## config.mk

```make
export PLATFORM = asap7
export DESIGN_NAME = gated_pulse_counter
export DESIGN_NICKNAME = d
export VERILOG_FILES = /design/src/rtl/gated_pulse_counter.sv
export SDC_FILE = /design/constraint.sdc
export NUM_CORES = 1
export LEC_CHECK = 0
export BUFFER_PORTS_ARGS = -buffer_cell BUFx2_ASAP7_75t_R
export CORE_ASPECT_RATIO = 0.8
export CORE_UTILIZATION = 45
export CORNER = BC
export CTS_CLUSTER_SIZE = 20
export DETAILED_ROUTE_END_ITERATION = 8
export GPL_TIMING_DRIVEN = 0
export PLACE_DENSITY_LB_ADDON = 0.2
export RECOVER_POWER = 100
export SLEW_MARGIN = 30
export SYNTH_ARGS = -nofsm -noshare
export SYNTH_HDL_FRONTEND = slang
export SYNTH_SLANG_ARGS = --single-unit
```

## constraint.sdc

```tcl
# times in ps, capacitances in fF
create_clock -name clk_12mhz -period 390 [get_ports clk_12mhz]
set_input_delay 78 -clock clk_12mhz [delete_from_list [all_inputs] [get_ports clk_12mhz]]
set_output_delay 78 -clock clk_12mhz [all_outputs]
set_load 0.5 [all_outputs]
```

## src/rtl/gated_pulse_counter.sv

```systemverilog
// gated_pulse_counter
//   Counts pulses from the selected measurement source over alternating gate
//   phases. gate high is the PLUS phase and gate low is the MINUS phase. One
//   24-bit measurement word is produced per full gate period and written to
//   the measurement FIFO.
//
// Ports
//   clk_12mhz   system clock
//   rst_sync    synchronous active-high reset
//   cnt_in      asynchronous pulse stream; each rising edge counts once
//   cnt_en      asynchronous count enable, synchronised like cnt_in
//   gate        asynchronous phase reference (1 = PLUS, 0 = MINUS)
//   count_mode  0 = raw PLUS count, 1 = signed PLUS-MINUS difference
//   fifo_full   FIFO Full flag
//   count_word  measurement word; holds its value until the next write
//   wr_en       one-cycle FIFO write strobe
//   overflow    sticky: an accumulator saturated or a word was dropped
//   drop_cnt    saturating count of words discarded because fifo_full=1
//   busy        high while aligned and counting
//   state_dbg   current FSM state (ALIGN=0, PLUS=1, MINUS=2)
//
// Handshake: wr_en/count_word form a valid-only push into the FIFO. A word is
// pushed (wr_en=1 for exactly one cycle) only when fifo_full was 0 in the
// cycle the period ended; otherwise the word is discarded and counted in
// drop_cnt. There is no stall path back into the counter.
module gated_pulse_counter #(
  parameter int CNT_W       = 23,
  parameter int SYNC_STAGES = 2,
  parameter int DROP_W      = 8,
  parameter int STUCK_W     = 17
) (
  input  logic              clk_12mhz,
  input  logic              rst_sync,
  input  logic              cnt_in,
  input  logic              cnt_en,
  input  logic              gate,
  input  logic              count_mode,
  input  logic              fifo_full,
  output logic [23:0]       count_word,
  output logic              wr_en,
  output logic              overflow,
  output logic [DROP_W-1:0] drop_cnt,
  output logic              busy,
  output logic [1:0]        state_dbg
);

  typedef enum logic [1:0] {
    ALIGN = 2'd0,
    PLUS  = 2'd1,
    MINUS = 2'd2
  } state_t;

  localparam logic [CNT_W-1:0] ACC_MAX = '1;

  state_t state, state_n;

  logic [SYNC_STAGES-1:0] cin_sr, en_sr, gate_sr;
  logic                   cin_prev, gate_prev;
  logic                   cin_s, en_s, gate_s;
  logic                   pulse, g_rise, g_fall;

  logic [CNT_W-1:0]   acc_p, acc_m, acc_p_n, acc_m_n;
  logic [CNT_W:0]     diff;
  logic [23:0]        word_n;
  logic               sat_p;
  logic               emit, stuck_clr, timeout;
  logic [STUCK_W-1:0] stuck_cnt;

  assign cin_s  = cin_sr[SYNC_STAGES-1];
  assign en_s   = en_sr[SYNC_STAGES-1];
  assign gate_s = gate_sr[SYNC_STAGES-1];

  assign pulse  = cin_s & ~cin_prev & en_s;
  assign g_rise = gate_s & ~gate_prev;
  assign g_fall = ~gate_s & gate_prev;

  assign timeout = (stuck_cnt == '1);

  // Accumulators stop at full scale, so "saturated during the period" is
  // simply "sitting at full scale now".
  assign sat_p = (acc_p == ACC_MAX);
  assign diff  = {1'b0, acc_p} - {1'b0, acc_m};
  assign word_n = count_mode ? 24'($signed(diff)) : {sat_p, 23'(acc_p)};

  assign busy      = (state != ALIGN);
  assign state_dbg = state;

  // Synchronisers, edge-history flops and the stuck-gate timer.
  always_ff @(posedge clk_12mhz) begin
    if (rst_sync) begin
      cin_sr    <= '0;
      en_sr     <= '0;
      gate_sr   <= '0;
      cin_prev  <= 1'b0;
      gate_prev <= 1'b0;
      stuck_cnt <= '0;
    end else begin
      cin_sr    <= {cin_sr[SYNC_STAGES-2:0], cnt_in};
      en_sr     <= {en_sr[SYNC_STAGES-2:0], cnt_en};
      gate_sr   <= {gate_sr[SYNC_STAGES-2:0], gate};
      cin_prev  <= cin_s;
      gate_prev <= gate_s;
      if (stuck_clr || g_rise || g_fall) stuck_cnt <= '0;
      else                               stuck_cnt <= stuck_cnt + 1'b1;
    end
  end

  // State register, accumulators and FIFO-side outputs.
  always_ff @(posedge clk_12mhz) begin
    if (rst_sync) begin
      state      <= ALIGN;
      acc_p      <= '0;
      acc_m      <= '0;
      count_word <= '0;
      wr_en      <= 1'b0;
      overflow   <= 1'b0;
      drop_cnt   <= '0;
    end else begin
      state <= state_n;
      acc_p <= acc_p_n;
      acc_m <= acc_m_n;
      wr_en <= emit & ~fifo_full;
      if (emit && !fifo_full) count_word <= word_n;
      if (emit && fifo_full && drop_cnt != '1) drop_cnt <= drop_cnt + 1'b1;
      if ((acc_p_n == ACC_MAX) || (acc_m_n == ACC_MAX) || (emit && fifo_full))
        overflow <= 1'b1;
    end
  end

  // Next-state logic. A pulse that lands in the same cycle as a gate edge is
  // always credited to the phase that edge starts.
  always_comb begin
    state_n   = state;
    acc_p_n   = acc_p;
    acc_m_n   = acc_m;
    emit      = 1'b0;
    stuck_clr = 1'b0;
    case (state)
      ALIGN: begin
        acc_p_n   = '0;
        acc_m_n   = '0;
        stuck_clr = 1'b1;
        if (g_rise) begin
          state_n = PLUS;
          acc_p_n = CNT_W'(pulse);
        end
      end
      PLUS: begin
        if (g_fall) begin
          state_n = MINUS;
          acc_m_n = CNT_W'(pulse);
        end else if (timeout) begin
          state_n = ALIGN;
          acc_p_n = '0;
          acc_m_n = '0;
        end else if (pulse && acc_p != ACC_MAX) begin
          acc_p_n = acc_p + CNT_W'(1);
        end
      end
      MINUS: begin
        if (g_rise) begin
          state_n = PLUS;
          emit    = 1'b1;
          acc_p_n = CNT_W'(pulse);
          acc_m_n = '0;
        end else if (timeout) begin
          state_n = ALIGN;
          acc_p_n = '0;
          acc_m_n = '0;
        end else if (pulse && acc_m != ACC_MAX) begin
          acc_m_n = acc_m + CNT_W'(1);
        end
      end
      default: begin
        state_n = ALIGN;
        acc_p_n = '0;
        acc_m_n = '0;
      end
    endcase
  end

endmodule

```

==> flow_metrics.tcl <==
set metrics [dict create \
    status "completed" \
    grt_usage 0.100 \
    syn_nets 892 \
    rows 50 \
    ios 44 \
    max_freq_ghz 2.61 \
    synthXorXnorAreaFrac 0.0785 \
    num_vias 8055 \
    path_cells "OR4x2 > OR5x1 > OR4x1 > BUFx3 > AND2x4 > BUFx3 > BUFx4f > BUFx4f > AO21x1 > AO21x1 > AND5x1 > OA21x2" \
    die_w_microns 19.2 \
    min_from "en_sr[0]$_SDFF_PP0_" \
    critPathSlowestCell "DFFHQNx2" \
    gp_congestion 0.629 \
    clock_latency_ps 54 \
    synth_top_area_share 0.294 \
    numCtsBuffers 9 \
    grt_max_degree 19 \
    tightestPinTransition_ps 64.0 \
    wirelength_microns 2490 \
    finalSetupViolCount 0 \
    r2r_slack_ps 6 \
    drv_cap 0 \
    relSlewSlack 0.800 \
    path_delay_family "simple AND/OR/NAND/NOR gates" \
    wire_per_inst_microns 2.38 \
    grt-ovfl-total 0 \
    worst_ir_drop_vdd_mv 1.90 \
    whs_path_depth 1 \
    skew_ps 5.19 \
    critPathBufInv 4 \
    first_pass_iters 4 \
    synthFlopType "DFFHQNx1" \
    finalHoldViolations 0 \
    root_buffer "BUFx4" \
    cts.sink_count 107 \
    total_power_mw 0.687 \
    finish.utilization 0.496 \
    powerDensity_mw_per_mm2 5990 \
    clkPwrFrac 0.345 \
    avgSynthCellArea_sq_um 0.120 \
    ant_nets 0 \
    cp-end-kind "register" \
    diodes 0 \
    fill_cells 1198 \
    hold_end "en_sr[1]$_SDFF_PP0_" \
    synth.distinct_cells 40 \
    port_buffers 42 \
    grt_pass1_wl_microns 3740 \
    holdWs_ps 34.1 \
    yosys_warnings 1 \
    synth_most_common_cell "DFFHQNx1" \
    synthArstFlopShare 0 \
    ff2ff_path_depth 12 \
    synthSimpleGateAreaFrac 0.300 \
    core_sq_um 231 \
    synth-adder-area-share 0.0217 \
    ys_top_cells_by_count "DFFHQNx1, INVx1, NAND2x1, OR3x1, AND2x2" \
    combPwrFrac 0.053 \
    drive_gt1_frac 0.386 \
    synth_comb_area_leader "simple AND/OR/NAND/NOR gates" \
    r2r-end "overflow$_SDFFE_PP0P_" \
    reg2reg_from "stuck_cnt[0]$_SDFF_PP0_" \
    fin_nets 949 \
    drt-vias-per-instance 7.70 \
    critPathMaxFanout 10 \
    post-dp-hpwl_microns 1940 \
    arrival_ps 437 \
    p_int_mw 0.504 \
    ys_top_cells_by_area "DFFHQNx1, XNOR2x2, NAND2x1" \
    grt_pass1_vias 6920 \
    startpoint_type "register" \
    synth-compound-area-share 0.221 \
    drc 0 \
    initial_core_util 0.460 \
    swShare 0.266 \
    fin_setup_tns_ps 0 \
    power.leakage_nw 82.9 \
    ys_seq_area_frac 0.294 \
    htreeDepth 3 \
    synth_area_sq_um 106 \
    slowest_delay_ps 49 \
    period_needed_ps 384 \
    layout-area-overhead-vs-synth_pct 7.79 \
    drtIter0Drc 222 \
    die_h_microns 15.7 \
    p_seq_frac 0.602 \
    p_switching_mw 0.183 \
    yosysTopAreaCell "DFFHQNx1" \
    cts_buffer_depth 2 \
    syn_inst 884 \
    path_class "reg -> reg" \
    ys_ff_latch 107 \
    dieArea_sq_um 302 \
    clk_pin_slew_ps 24 \
    cts_tree "done" \
    required_ps 443 \
    hold_path.class "reg -> reg" \
    fin_crit_sh 0.984 \
    slew_violations 0 \
]
flip-flops by register name, summed over array words and instances, names as in the netlist:
register and count:
overflow 1, acc_p 23, drop_cnt 8, en_sr 2, cin_sr 2, stuck_cnt 17
count_word 24, gate_prev 1, gate_sr 2, acc_m 23, cin_prev 1, state_dbg 2
wr_en 1
cell type report:
class | instances | area [sq um] | share of cell area
Timing Repair Buffer | 46 | 3.41 | 0.0298
Clock buffer | 11 | 1.15 | 0.0101
Multi-Input combinational cell | 619 | 66.0 | 0.576
Sequential cell | 107 | 31.2 | 0.273
Buffer | 61 | 4.87 | 0.0425
Clock inverter | 5 | 0.758 | 0.00662
Tap cell | 100 | 2.92 | 0.0255
Inverter | 97 | 4.24 | 0.0370
layout by cell type (no fill, tap or decap), drive strengths merged, types with 2 or more instances in the layout:
master | netlist | layout
AND3 | 37 | 37
AND2 | 55 | 55
AND4 | 9 | 9
AOI22 | 2 | 2
AO21 | 46 | 46
OR4 | 24 | 24
BUF | 61 | 118
AND5 | 6 | 6
OR5 | 9 | 9
XNOR2 | 45 | 45
XOR2 | 7 | 7
AOI221 | 2 | 2
AOI211 | 6 | 6
AO221 | 7 | 7
OR3 | 58 | 58
OR2 | 26 | 26
NAND2 | 69 | 69
AO32 | 6 | 6
NOR3 | 5 | 5
INV | 97 | 101
DFFHQN | 107 | 107
NAND3 | 5 | 5
OAI22 | 3 | 3
NOR2 | 41 | 41
OAI21 | 21 | 21
MAJ | 16 | 16
AOI21 | 17 | 17
OA211 | 39 | 39
OA21 | 44 | 44
AO211 | 3 | 3
AO22 | 8 | 8
cells by family after synthesis:
family,after synthesis
and+or+nand+nor,344
AOI/OAI and AO/OA,206
buffers and inverters,158
DFF,107
xor gates and xnor gates,52
adders and majority gates,17
repair_timing:
item / in CTS / in global routing
setup buffers: 0 / 4
setup endpoints to repair: 0 / 1
hold buffers: 0 / 0
gates resized for setup: 0 / 3
through the flow:
step	setup WS (ps)	std cells	instance area, sq um
after global routing	-0.464	1046	115
after floorplan	39.6	884	106
final	6.42	1046	115
after global placement	-0.339	1026	112
after CTS	0.361	1042	114
after detailed placement	0.396	1026	112
how the worst max path moves through the flow:
| stage | startpoint | to | cells after the start |
|---|---|---|---|
| 2_1_floorplan | acc_p[1]$_SDFF_PP0_ | overflow$_SDFFE_PP0P_ | 11 |
| 3_3_place_gp | stuck_cnt[0]$_SDFF_PP0_ | overflow$_SDFFE_PP0P_ | 12 |
| 3_5_place_dp | stuck_cnt[0]$_SDFF_PP0_ | overflow$_SDFFE_PP0P_ | 12 |
| 4_1_cts | stuck_cnt[0]$_SDFF_PP0_ | overflow$_SDFFE_PP0P_ | 12 |
| 5_1_grt | stuck_cnt[1]$_SDFF_PP0_ | overflow$_SDFFE_PP0P_ | 12 |
| 6_report | stuck_cnt[0]$_SDFF_PP0_ | overflow$_SDFFE_PP0P_ | 12 |
power groups by stage:
stage                     Sequential [mW]  Clock, mW  Combinational [mW]
after floorplan                     0.430          0              0.0273
after global placement              0.430          0              0.0357
after detailed placement            0.430          0              0.0355
after CTS                           0.413      0.239              0.0356
after global routing                0.414      0.251              0.0377
final                               0.414      0.237              0.0361
layer usage:
metal / share of wire / wire length (microns) / vias up / global-route usage
M1: - / - / 3144 / -
M2: 0.45 / 1130 / 4361 / 0.264
M3: 0.43 / 1060 / 518 / 0.177
M4: 0.11 / 272 / 32 / 0.0352
M5: 0.011 / 27 / 0 / 0.0130
M6: 0 / 0 / 0 / 0
M7: 0 / 0 / - / 0
(Power assumes the default switching activity.)
